`config.mk`:
```
export PLATFORM = asap7
export DESIGN_NAME = down_timer
export DESIGN_NICKNAME = d
export VERILOG_FILES = /design/src/rtl/down_timer_pkg.sv /design/src/rtl/down_timer_tick_gen.sv /design/src/rtl/down_timer.sv
export SDC_FILE = /design/constraint.sdc
export NUM_CORES = 1
export LEC_CHECK = 0
export BUFFER_PORTS_ARGS = -buffer_cell BUFx2_ASAP7_75t_R
export CAP_MARGIN = 40
export CORE_MARGIN = 2.5
export CORE_UTILIZATION = 60
export CORNER = TC
export CTS_BUF_LIST = BUFx8_ASAP7_75t_R
export DETAILED_ROUTE_END_ITERATION = 12
export PLACE_DENSITY = 0.85
export SYNTH_ARGS = -nofsm -noshare
export SYNTH_HDL_FRONTEND = slang
export SYNTH_SLANG_ARGS = --single-unit
```
`constraint.sdc`:
```
# times in ps, capacitances in fF
create_clock -name clk -period 380 [get_ports clk]
set_input_delay 38 -clock clk [delete_from_list [all_inputs] [get_ports clk]]
set_output_delay 38 -clock clk [all_outputs]
set_load 2 [all_outputs]
```
`src/rtl/down_timer_pkg.sv`:
```
// Shared constants for the down_timer block: FSM state encoding.
package down_timer_pkg;

   localparam logic [1:0] ST_IDLE = 2'b00;
   localparam logic [1:0] ST_RUN  = 2'b01;
   localparam logic [1:0] ST_DONE = 2'b10;

endpackage

```
`src/rtl/down_timer_tick_gen.sv`:
```
// Prescaler for down_timer: one tick every prescale+1 enabled cycles.
module tick_gen #(
   parameter int unsigned pre_len = 4
) (
   input  logic               clk,
   input  logic               reset,
   input  logic               en,
   input  logic               clr,
   input  logic [pre_len-1:0] prescale,
   output logic               tick
);

   logic [pre_len-1:0] r_cnt;
   logic               w_hit;

   // >= keeps the divider from running the long way round if prescale shrinks mid-period
   assign w_hit = (r_cnt >= prescale);
   assign tick  = en & ~clr & w_hit;

   always_ff @(posedge clk) begin
      if (reset) begin
         r_cnt <= '0;
      end else if (clr) begin
         r_cnt <= '0;
      end else if (en) begin
         if (w_hit) r_cnt <= '0;
         else       r_cnt <= r_cnt + pre_len'(1);
      end
   end

endmodule

```
`src/rtl/down_timer.sv`:
```
// Prescaled down counter with one-shot/periodic reload and a registered terminal-count pulse.
module down_timer
   import down_timer_pkg::*;
#(
   parameter int unsigned len     = 4,
   parameter int unsigned pre_len = 4
) (
   input  logic               clk,
   input  logic               reset,
   input  logic               start,
   input  logic               stop,
   input  logic               p_load,
   input  logic [len-1:0]     p_load_data,
   input  logic               auto_reload,
   input  logic [pre_len-1:0] prescale,
   output logic [len-1:0]     out,
   output logic               tc,
   output logic               busy
);

   logic [1:0]     r_state;
   logic [len-1:0] r_count;
   logic [len-1:0] r_reload;
   logic           r_tc;
   logic           r_busy;

   logic [1:0]     w_state_nxt;
   logic [len-1:0] w_count_nxt;
   logic [len-1:0] w_reload_nxt;
   logic           w_tc_nxt;
   logic           w_stop_act;
   logic           w_start_act;
   logic           w_clr;
   logic           w_tick;

   // Which control inputs actually take effect this cycle; any of them restarts the prescaler
   assign w_stop_act  = stop & (r_state == ST_RUN);
   assign w_start_act = start & (r_state != ST_RUN) & ((r_count != '0) | (r_reload != '0));
   assign w_clr       = w_stop_act | p_load | w_start_act;

   tick_gen #(
      .pre_len (pre_len)
   ) u_tick_gen (
      .clk      (clk),
      .reset    (reset),
      .en       (r_state == ST_RUN),
      .clr      (w_clr),
      .prescale (prescale),
      .tick     (w_tick)
   );

   always_ff @(posedge clk) begin
      if (reset) begin
         r_state  <= ST_IDLE;
         r_count  <= '0;
         r_reload <= '0;
         r_tc     <= 1'b0;
         r_busy   <= 1'b0;
      end else begin
         r_state  <= w_state_nxt;
         r_count  <= w_count_nxt;
         r_reload <= w_reload_nxt;
         r_tc     <= w_tc_nxt;
         r_busy   <= (w_state_nxt == ST_RUN);
      end
   end

   // Next state: stop > p_load > start > tick
   always_comb begin
      w_state_nxt  = r_state;
      w_count_nxt  = r_count;
      w_reload_nxt = r_reload;
      w_tc_nxt     = 1'b0;
      if (w_stop_act) begin
         w_state_nxt = ST_IDLE;
      end else if (p_load) begin
         w_count_nxt  = p_load_data;
         w_reload_nxt = p_load_data;
         if (r_state == ST_DONE) w_state_nxt = ST_IDLE;
      end else if (w_start_act) begin
         if (r_count == '0) w_count_nxt = r_reload;
         w_state_nxt = ST_RUN;
      end else if (w_tick) begin
         if (r_count > len'(1)) begin
            w_count_nxt = r_count - len'(1);
         end else if (r_count == len'(1)) begin
            w_tc_nxt = 1'b1;
            if (auto_reload && (r_reload != '0)) begin
               w_count_nxt = r_reload;
            end else begin
               w_count_nxt = '0;
               w_state_nxt = ST_DONE;
            end
         end else begin
            // Zero loaded while running: finish quietly, no pulse
            w_state_nxt = ST_DONE;
         end
      end
   end

   assign out  = r_count;
   assign tc   = r_tc;
   assign busy = r_busy;

endmodule

```
Yosys cells after proc, flatten, opt, wreduce, memory -nomap -nowiden
Cells that the tools add are included.
{ "word_totals": {"regBits": 16, "input_bits": 14, "out_inout_bits": 6, "n_memories": 0, "latchBits": 0, "rom_bits": 0, "ramBits": 0} }
{ "classes": {"n_div": 0, "muxes": 17, "n_reduce_logical": 10, "magnitude_cmp": 2, "shifts": 0, "multipliers": 0, "n_addsub": 2, "n_bitwise": 11, "eq_ne": 6} }
{ "op_table": {"columns": ["cell", "n"], "rows": [
  ["4-bit 2-to-1 mux", 8],
  ["2-bit 2-to-1 mux", 8],
  ["4-bit nonzero test", 3],
  ["6-bit OR reduction", 1],
  ["1-bit AND", 5],
  ["4-bit by 1-bit adder with 4-bit output, second input constant", 1],
  ["2-bit by 1-bit equality test with 1-bit output, second input constant", 2],
  ["4-bit by 1-bit equality test with 1-bit output, second input constant", 1],
  ["4-bit >= comparator", 1],
  ["4-bit by 1-bit greater-than comparator with 1-bit output, second input constant", 1],
  ["4-bit zero test", 1],
  ["4-bit AND reduction", 1],
  ["4-bit by 1-bit subtractor with 4-bit output, second input constant", 1],
  ["3-bit by 2-bit inequality test with 1-bit output, second input constant", 1],
  ["1-bit NOT", 3],
  ["1-bit OR", 3],
  ["3-bit nonzero test", 1],
  ["2-bit equality test, second input constant", 1],
  ["2-bit by 1-bit inequality test with 1-bit output, second input constant", 1],
  ["2-bit AND reduction", 1],
  ["2-bit OR reduction", 1],
  ["1-bit logical AND", 1],
  ["1-bit 2-to-1 mux", 1]
]} }

Depth between registers and ports, before layout
Gate-level depths: netlist of run 1.
{ "logic_depth": {"depth_word": 12, "mapped_depth": 8, "ltp_nobuf": 6} }

By module
From an unflattened synthesis of run 1, not the netlist that was laid out.
{ "hier_totals": {"cells_unflattened": 128, "area_unflattened_um2": 16.257} }
{ "modules_own_cells": {"columns": ["module", "cells_each", "instances", "area_per_inst_um2"], "rows": [
  ["down_timer", 102, 1, 12.714],
  ["tick_gen", 26, 1, 3.543]
]} }

Least setup slack after synthesis of run 1
No wires, ideal clock.
{ "synth_timing": {"path_type": "flip-flop to flip-flop", "startpoint": "register r_count[3] (netlist: out[3])", "endpoint": "register r_count[1] (netlist: out[1])", "required_time_ps": 358.4, "setup_slack_ps": 120.6, "stages_incl_launch_ff": 7, "path_buffers": 0, "arrival_ps": 237.8, "path_cell_list": "DFFHQNx1 AND4x1 AO221x2 AO222x2 NAND2x1 OA211x2 AOI211x1"} }
{ "synth_via": {"elab_chain_cells": 9, "word_cells_on_any_way": 18, "classes_between": "order compare (1); eq/ne (2); mux (4); bitwise (6); reduce/logical (5)"} }
{ "synth_rtl": {"columns": ["item", "line_no", "rtl"], "rows": [
  ["start, declared", "down_timer.sv:22", "logic [len-1:0] r_count;"],
  ["start signal, assigned", "down_timer.sv:61", "r_count <= w_count_nxt;"],
  ["4-bit nonzero test", "down_timer.sv:38", "assign w_start_act = start & (r_state != ST_RUN) & ((r_count != '0) | (r_reload != '0));"],
  ["1-bit OR", "down_timer.sv:38", null],
  ["1-bit AND", "down_timer.sv:38", null],
  ["1-bit OR", "down_timer.sv:39", "assign w_clr = w_stop_act | p_load | w_start_act;"],
  ["1-bit NOT", "down_timer_tick_gen.sv:18", "assign tick = en & ~clr & w_hit;"],
  ["1-bit AND (2 in series)", "down_timer_tick_gen.sv:18", null],
  ["3-bit nonzero test (no line)", null, null],
  ["4-bit AND reduction (no line)", null, null]
]} }
Parallel ways exist; a longest one is shown, timed or not. The select of a mux whose other input is x is not followed.
A chain may end at the register's enable or synchronous reset.

Worst setup path in the final report of run 1
{ "layout_timing": {"startpoint": "register r_count[2] (netlist: out[2])", "endpoint": "register r_count[2] (netlist: out[2])"} }
Same word-level chain as after synthesis.

==> results.cfg, run 1 <==
[outcome]
status = finished, final reports clean

[synth]
ys_types = 29
syn_inst = 121
synthesis.nets = 135
synth_area_sq_um = 15.0
ys_ff_latch = 16
yosysWarnings = 1
syn_avg_cell_area_sq_um = 0.124
yosysSeqAreaShare = 0.311

[placement]
place_area_sq_um = 16.7
port_buffers = 19
gp_congestion = 0.495
dp_hpwl_microns = 252

[finish]
diodes = 0
layout_commonest_cell = BUFx2
seq_area_sq_um = 4.67
drive_gt1_frac = 0.406
syn_to_final_growth_pct = 15.8
final_cell_mix = 19 x BUFx2, 16 x INVx1, 16 x DFFHQNx1
layout.nets = 153
fillerInstances = 118
final_cell_area_sq_um = 17.4
multi_input_comb_area_sq_um = 8.73
final_util = 0.771

[min_path]
min_path_type = input port to flip-flop
hold_path_end = out[1]$_SDFFE_PP0P_
whs_path_depth = 2
hp-start = reset

[cts]
cts_buffers = 3
cts_tree = done
cts-root-buf = BUFx8
post_cts_resized = 0
clkLatencyLatePin_ps = 44
cts_setup_buffers = 0
postCtsHoldBufs = 0
cts.clk_slew.worst_paths_ps = 14
clockBufferDepth = 2
cts-htree-levels = 1
cts.sinks = 16

[timing]
skew_ps = 1.76
hold_viol = 0
max_freq_mhz = 3600
rsz0062_at_grt = false
tightest_slew_ps = 70.1
final.period_utilization = 0.730
fin_hold_ws_ps = 14.8
slew_headroom = 0.781
setup_violations = 0
period_minus_slack_ps = 278
maxSlewViolCount = 0
timing.setup.tns_ps = 0

[setup_path]
crit_chain = AND4x1 > AO221x2 > AO222x2 > NAND2x1 > OA211x2 > AOI211x1
crit_slowest_cell = DFFHQNx1
critPathLaunchType = flip-flop
r2r_slack_ps = 102
worst-path-buf-inv = 0
worstSetupPathType = flip-flop to flip-flop
max_stage_delay_ps = 79
cpLargestDelayFamily = compound AO/OA/AOI/OAI gates
worstSetupEndpointType = flip-flop
crit_fanout = 8
r2r-start = out[2]$_SDFFE_PP0P_
ff2ff_path_depth = 6
required_ps = 411
worst_r2r_endpoint = out[2]$_SDFFE_PP0P_
cp_data_arrival_time_ps = 308

[global_routing]
grt_max_degree = 10
grt_pass1_vias = 1065
grt_pass1_wl_microns = 507
grtUsageTotal = 0.0388
grt_overflow = 0

[drt]
drc = 0
drt-total-wl_microns = 322
post_drt_via_cell_ratio = 6.91
dr_total_vias = 1189
firstDrtPassIters = 4
wire_per_inst_microns = 1.87
drtAntennaViolNets = 0
first_iter_violations = 58

[floorplanning]
row_count = 17
fp.dieW_microns = 10
pin_count = 20
dieHeight_microns = 10
core_area_sq_um = 22.6
die_area_sq_um = 100
start_util = 0.665

[power_and_ir_drop]
power_density_nw_per_um2 = 9250
vdd_ir_drop_max_mv = 4.81
p_leak_nw = 13.9

[flow_run]
cap_violations = 0
## through the flow
stage	total power, mW	setup slack [ps]	std cells
floorplan	0.103	121	121
global placement	0.108	107	168
detailed placement	0.109	105	168
CTS	0.160	107	172
global route	0.164	97.8	172
finish	0.161	102	172
## final cells by class
| type | count | share of cell area |
|---|---|---|
| clock buffer | 4 | 0.0403 |
| multi-input combinational | 80 | 0.503 |
| timing repair buffer | 19 | 0.0797 |
| inverter | 19 | 0.0520 |
| tap | 34 | 0.0570 |
| sequential | 16 | 0.268 |
## synthesized netlist by cell type
master | number | share of area
AOI21x1 | 1 | 0.0078
AOI211x1 | 5 | 0.058
OR4x1 | 2 | 0.014
OA211x2 | 10 | 0.078
NAND2x1 | 11 | 0.064
OR5x1 | 2 | 0.016
INVx2 | 2 | 0.0078
AND3x1 | 5 | 0.029
BUFx6f | 3 | 0.029
MAJx2 | 1 | 0.0087
XNOR2x2 | 3 | 0.032
INVx4 | 1 | 0.0058
OA21x2 | 3 | 0.020
OAI21x1 | 1 | 0.0078
BUFx4f | 1 | 0.0078
AND5x1 | 1 | 0.0078
BUFx2 | 2 | 0.0097
AO221x2 | 1 | 0.011
OR2x2 | 4 | 0.023
AND4x1 | 4 | 0.027
INVx1 | 16 | 0.047
AOI22x1 | 4 | 0.039
AO21x1 | 8 | 0.047
OR3x1 | 5 | 0.029
AND2x2 | 6 | 0.035
DFFHQNx1 | 16 | 0.31
NOR2x1 | 1 | 0.0058
AO222x2 | 1 | 0.012
XOR2x2 | 1 | 0.011
## sequential cells by signal, indices dropped and copies added (netlist names)
signal	flops
busy	1
r_reload	4
tc	1
out	4
u_tick_gen.r_cnt	4
r_state	2
## worst reg2reg max path, delay by kind of cell, from the launching register on
kind	cells	stage delay [ps]
AO/OA/AOI/OAI	4	122
flip-flops	1	79
AND/OR/NAND/NOR	2	63
## worst max path at each step
stage | startpoint | endpoint | cells past startpoint
4_1_cts | out[2]$_SDFFE_PP0P_ | out[2]$_SDFFE_PP0P_ | 6
6_report | out[2]$_SDFFE_PP0P_ | out[2]$_SDFFE_PP0P_ | 6
3_5_place_dp | out[2]$_SDFFE_PP0P_ | out[3]$_SDFFE_PP0P_ | 6
3_3_place_gp | out[2]$_SDFFE_PP0P_ | out[3]$_SDFFE_PP0P_ | 6
5_1_grt | out[2]$_SDFFE_PP0P_ | out[2]$_SDFFE_PP0P_ | 6
2_1_floorplan | out[3]$_SDFFE_PP0P_ | out[1]$_SDFFE_PP0P_ | 6
## cells by family (layout without fill, tap and decap cells)
kind of cell,count (synthesis),count (layout),share of synthesized area
DFF,16,16,0.311
adders and majority gates,1,1,0.00875
AOI/OAI and AO/OA,34,34,0.280
xor gates and xnor gates,4,4,0.0428
and+or+nand+nor,41,41,0.251
buffers and inverters,25,42,0.107
## metal layers
metal | GRT usage | up-vias | wire length (microns)
M5 | 0.0152 | 0 | 14
M7 | 0 | - | 0
M3 | 0.0691 | 79 | 151
M2 | 0.0831 | 630 | 119
M1 | - | 461 | -
M4 | 0.0223 | 19 | 37
M6 | 0 | 0 | 0
## where the power goes
part | switching (mW) | internal [mW] | total, mW
clock | 0.0170 | 0.0356 | 0.0525
sequential | 0.00659 | 0.0559 | 0.0625
combinational | 0.0227 | 0.0230 | 0.0457
total | 0.0463 | 0.114 | 0.161
Note: power is estimated with default switching activity, not from simulation.
==> inputs of run 2 (changes only) <==
--- a/config.mk
+++ b/config.mk
@@ -8,11 +8,11 @@
 export BUFFER_PORTS_ARGS = -buffer_cell BUFx2_ASAP7_75t_R
 export CAP_MARGIN = 40
 export CORE_MARGIN = 2.5
-export CORE_UTILIZATION = 60
+export CORE_UTILIZATION = 52
 export CORNER = TC
 export CTS_BUF_LIST = BUFx8_ASAP7_75t_R
 export DETAILED_ROUTE_END_ITERATION = 12
-export PLACE_DENSITY = 0.85
+export PLACE_DENSITY = 0.79
 export SYNTH_ARGS = -nofsm -noshare
 export SYNTH_HDL_FRONTEND = slang
 export SYNTH_SLANG_ARGS = --single-unit
==> constraint.sdc (replaced) <==
# times in ps, capacitances in fF
create_clock -name clk -period 240 [get_ports clk]
set_input_delay 24 -clock clk [delete_from_list [all_inputs] [get_ports clk]]
set_output_delay 24 -clock clk [all_outputs]
set_load 2 [all_outputs]
==> run 2 against run 1 <==
Critical endpoint is now out[1]$_SDFFE_PP0P_; global-route usage fell by 0.42 points; highest routed layer unchanged; fmax is 16% higher; critical path type unchanged; register-to-register slack got worse by 100 ps.
==> results.cfg, run 2 (synthesis results as in run 1) <==
[drt]
wl_m2_microns = 119
first_iter_violations = 26
m3_length_microns = 153
post_drt_via_cell_ratio = 6.37
drt-total-wl_microns = 325
routed-wl-m4_microns = 38
firstDrtPassIters = 4
dr_total_vias = 1249
drc = 0
drtAntennaViolNets = 0
wire_per_inst_microns = 1.66

[power_and_ir_drop]
p_comb_frac = 0.350
p_int_uw = 193
p_leak_nw = 17.2
swShare = 0.285
power_density_nw_per_um2 = 14000
p_seq_frac = 0.338
p_clk_frac = 0.312
p_sw_uw = 77.1
vdd_ir_drop_max_mv = 7.95

[cts]
cts.sinks = 16
cts-root-buf = BUFx8
cts_buffers = 3
cts_tree = done
cts-htree-levels = 1
cts.clk_slew.worst_paths_ps = 14
clkLatencyLatePin_ps = 44
clockBufferDepth = 2

[global_routing]
grt_overflow = 0
grt_pass1_wl_microns = 497
grt_pass1_vias = 1176
grt_max_degree = 10
grtUsageTotal = 0.0346

[finish]
syn_to_final_growth_pct = 29.2
layout.nets = 173
final_cell_area_sq_um = 19.4
drive_gt1_frac = 0.494
final_util = 0.714
diodes = 0
final_cell_mix = 19 x BUFx2, 19 x BUFx3, 16 x INVx1, 16 x DFFHQNx1

[floorplanning]
dieHeight_microns = 10.4
row_count = 19
die_area_sq_um = 108
core_area_sq_um = 27.1
start_util = 0.553
pin_count = 20
fp.dieW_microns = 10.4

[timing]
skew_ps = 1.35
timing.setup.tns_ps = 0
hold_viol = 0
slew_headroom = 0.784
max_freq_mhz = 4180
tightest_slew_ps = 69.0
setup_violations = 0
maxSlewViolCount = 0
rsz0062_at_grt = true
fin_hold_ws_ps = 3.31
final.period_utilization = 0.997
period_minus_slack_ps = 239

[placement]
gp_congestion = 0.466
dp_hpwl_microns = 264
port_buffers = 19
place_area_sq_um = 18.5

[flow_run]
cap_violations = 0

[setup_path]
cp_data_arrival_time_ps = 272
critPathLaunchType = flip-flop
worstSetupPathType = flip-flop to flip-flop
crit_fanout = 4
required_ps = 272
worstSetupEndpointType = flip-flop

[outcome]
status = finished, final reports clean

[min_path]
min_path_type = input port to flip-flop
==> run 2: cell types whose count changed in the layout (fill, tap and decap cells not counted) <==
cell | previous run | this run
BUFx3 | 0 | 19
AO21x2 | 0 | 1
NAND2x2 | 0 | 1
AO21x1 | 8 | 7
BUFx6f | 0 | 1
NAND2x1 | 11 | 10
==> run 2: power by group through the flow <==
stage / registers (mW) / clock network [mW] / logic [mW]
floorplan: 0.0968 / 0 / 0.0664
global placement: 0.0937 / 0 / 0.0910
detailed placement: 0.0938 / 0 / 0.0918
CTS: 0.0915 / 0.0837 / 0.0936
global route: 0.0917 / 0.0863 / 0.0981
finish: 0.0914 / 0.0843 / 0.0947
==> run 2: layout make-up <==
cell class	count	area (sq um)
Fill cell	158	7.77
Multi-Input combinational cell	80	8.81
Clock buffer	4	0.700
Inverter	19	0.904
Timing Repair Buffer	39	3.19
Tap cell	38	1.11
Sequential cell	16	4.67
==> run 2: what timing repair did <==
action | 4_1_cts | 5_1_grt
hold buffers | 0 | 0
setup endpoints to repair | 3 | 6
setup buffers | 1 | 0
pin swaps | 2 | 3
resized for setup | 0 | 2
==> run 2: metal layers <==
layer,global-route usage,part of all wire,vias up
M1,-,-,501
M2,0.0710,0.37,659
M3,0.0674,0.47,74
M4,0.0177,0.12,15
M5,0.0123,0.043,0
M6,0,0,0
M7,0,0,-
==> run 2: path summary, 6_finish.rpt <==
check | startpoint | endpoint | slack [ps] | cells past startpoint
worst max register to register | out[3]$_SDFFE_PP0P_ | out[1]$_SDFFE_PP0P_ | 0.8 | 6
worst min-delay path | reset | out[2]$_SDFFE_PP0P_ | 3 | 2
worst max-delay path | out[3]$_SDFFE_PP0P_ | out[1]$_SDFFE_PP0P_ | 0.8 | 6
worst min register to register | out[0]$_SDFFE_PP0P_ | out[0]$_SDFFE_PP0P_ | 79 | 2
==> run 2: critical path: stages (launching register included) <==
cell	delay, ps
DFFHQNx1	55
AND4x1	40
AO221x2	36
AO222x2	31
NAND2x2	12
OA211x2	39
AOI211x1	14
==> run 2: metrics by stage <==
step / instances / total power, mW / setup WS, ps
finish: 196 / 0.270 / 0.830
CTS: 196 / 0.269 / 1.93
detailed placement: 191 / 0.186 / -6.14
global route: 196 / 0.276 / -4.19
floorplan: 121 / 0.163 / -17.6
global placement: 191 / 0.185 / -3.33
==> inputs of run 3 (changes only) <==
--- a/config.mk
+++ b/config.mk
@@ -12,7 +12,8 @@
 export CORNER = TC
 export CTS_BUF_LIST = BUFx8_ASAP7_75t_R
 export DETAILED_ROUTE_END_ITERATION = 12
-export PLACE_DENSITY = 0.79
+export MAX_ROUTING_LAYER = M5
+export PLACE_DENSITY_LB_ADDON = 0.1
 export SYNTH_ARGS = -nofsm -noshare
 export SYNTH_HDL_FRONTEND = slang
 export SYNTH_SLANG_ARGS = --single-unit
==> run 3 against run 2 <==
Fmax about the same; clock skew decreased by 0.084 ps; hold slack improved by 1.8 ps; non-clock buffer count increased by 5; via count decreased by 3.0%; power increased by 0.25%; global-route usage increased by 1.4 points; highest routed layer unchanged; critical endpoint unchanged.
==> results.cfg, run 3 (synthesis results as in run 1) <==
[finish]
layout_commonest_cell = BUFx3
final_util = 0.727
diodes = 0
layout.nets = 178
final_cell_area_sq_um = 19.7
seq_area_sq_um = 4.67
multi_input_comb_area_sq_um = 8.79
syn_to_final_growth_pct = 31.6
final_cell_mix = 25 x BUFx3, 19 x BUFx2, 16 x INVx1, 16 x DFFHQNx1
fillerInstances = 166
drive_gt1_frac = 0.503

[floorplanning]
dieHeight_microns = 10.4
start_util = 0.553
row_count = 19
fp.dieW_microns = 10.4
core_area_sq_um = 27.1
pin_count = 20
die_area_sq_um = 108

[setup_path]
max_stage_delay_ps = 54
ff2ff_path_depth = 7
crit_slowest_cell = DFFHQNx1
worstSetupPathType = flip-flop to flip-flop
worst-path-buf-inv = 2
r2r-start = out[2]$_SDFFE_PP0P_
r2r_slack_ps = 0.8
worst-path-stages = 7
cpLargestDelayFamily = compound AO/OA/AOI/OAI gates
crit_chain = BUFx3 > INVx2 > OR4x1 > OA211x2 > AO21x1 > OA211x2 > AOI211x1
cp_data_arrival_time_ps = 270
critPathLaunchType = flip-flop
crit_fanout = 2
worst_r2r_endpoint = out[1]$_SDFFE_PP0P_
crit_end = out[1]$_SDFFE_PP0P_
required_ps = 271
worstSetupEndpointType = flip-flop
startpoint = out[2]$_SDFFE_PP0P_
crit_path_frequent_cell = OA211x2

[power_and_ir_drop]
p_clk_frac = 0.305
p_sw_uw = 76.1
power_density_nw_per_um2 = 13700
p_comb_frac = 0.358
p_int_uw = 195
p_seq_frac = 0.338
p_leak_nw = 17.8
vdd_ir_drop_max_mv = 7.51
fin_total_pwr_uw = 271
swShare = 0.281

[timing]
setup_violations = 0
fin_hold_ws_ps = 5.07
tightest_slew_ps = 68.2
hold_viol = 0
rsz0062_at_grt = true
worst_slack_ps = 0.812
max_freq_mhz = 4180
maxSlewViolCount = 0
slew_headroom = 0.787
period_minus_slack_ps = 239
skew_ps = 1.26
final.period_utilization = 0.997

[placement]
port_buffers = 19
dp_hpwl_microns = 281
place_area_sq_um = 18.7
pre_cts_ws_ps = -5.79
gp_congestion = 0.538

[global_routing]
grt_pass1_vias = 1164
grt_max_degree = 10
grt_pass1_wl_microns = 519
grtUsageTotal = 0.0483
grt_overflow = 0

[outcome]
status = finished, final reports clean

[cts]
clockBufferDepth = 2
cts_tree = done
cts.sinks = 16
postCtsHoldBufs = 0
cts-htree-levels = 1
cts-root-buf = BUFx8
clkLatencyLatePin_ps = 44
cts_buffers = 3
cts.clk_slew.worst_paths_ps = 13

[drt]
first_iter_violations = 4
wire_per_inst_microns = 1.63
drtAntennaViolNets = 0
post_drt_via_cell_ratio = 6.03
firstDrtPassIters = 2
dr_total_vias = 1212
drc = 0
drt-total-wl_microns = 328

[flow_run]
cap_violations = 0

[min_path]
min_path_type = input port to flip-flop
hp-start = reset
-- run 3: cell count changes in the layout (fill, tap and decap cells not counted), sizes merged --
cell and change:
BUF +5
-- run 3: worst min-delay path by stage --
stage          slack (ps)                       end  cells after the start
2_1_floorplan          43  r_reload[0]$_SDFFE_PP0P_                      1
3_3_place_gp           51       out[3]$_SDFFE_PP0P_                      2
3_5_place_dp           51       out[2]$_SDFFE_PP0P_                      2
4_1_cts                 4       out[2]$_SDFFE_PP0P_                      2
5_1_grt                 6       out[1]$_SDFFE_PP0P_                      2
6_report                5       out[2]$_SDFFE_PP0P_                      2
-- run 3: power by group through the flow --
stage	sequential, mW	clock (mW)	combinational [mW]
2_1_floorplan	0.0968	0	0.0664
3_3_place_gp	0.0937	0	0.0924
3_5_place_dp	0.0938	0	0.0936
4_1_cts	0.0916	0.0831	0.0951
5_1_grt	0.0918	0.0860	0.101
6_report	0.0915	0.0826	0.0970
-- run 3: area by class of cell --
cell class	instances	area share
inverter	19	0.0458
tap	38	0.0561
timing repair buffer	44	0.181
sequential	16	0.236
clock buffer	4	0.0355
multi-input combinational	80	0.445
-- run 3: per-stage QoR --
step                      std cells  setup TNS (ps)
after floorplan                 121           -60.4
after global placement          194           -4.67
after detailed placement        194           -12.2
after CTS                       199          -0.268
after global routing            201           -29.4
final                           201               0
-- run 3: timing repair --
action,CTS,global route
endpoints found under the setup margin,1,7
resized for setup,0,1
endpoints found under the hold margin,0,0
pin swaps,2,5
setup buffers,1,2
-- run 3: metal layers --
layer,wire [microns],global-route usage,vias up
M1,-,-,511
M2,119,0.0700,635
M3,158,0.0737,50
M4,24,0.0166,16
M5,26,0.0208,0
M6,0,-,0
M7,0,-,-
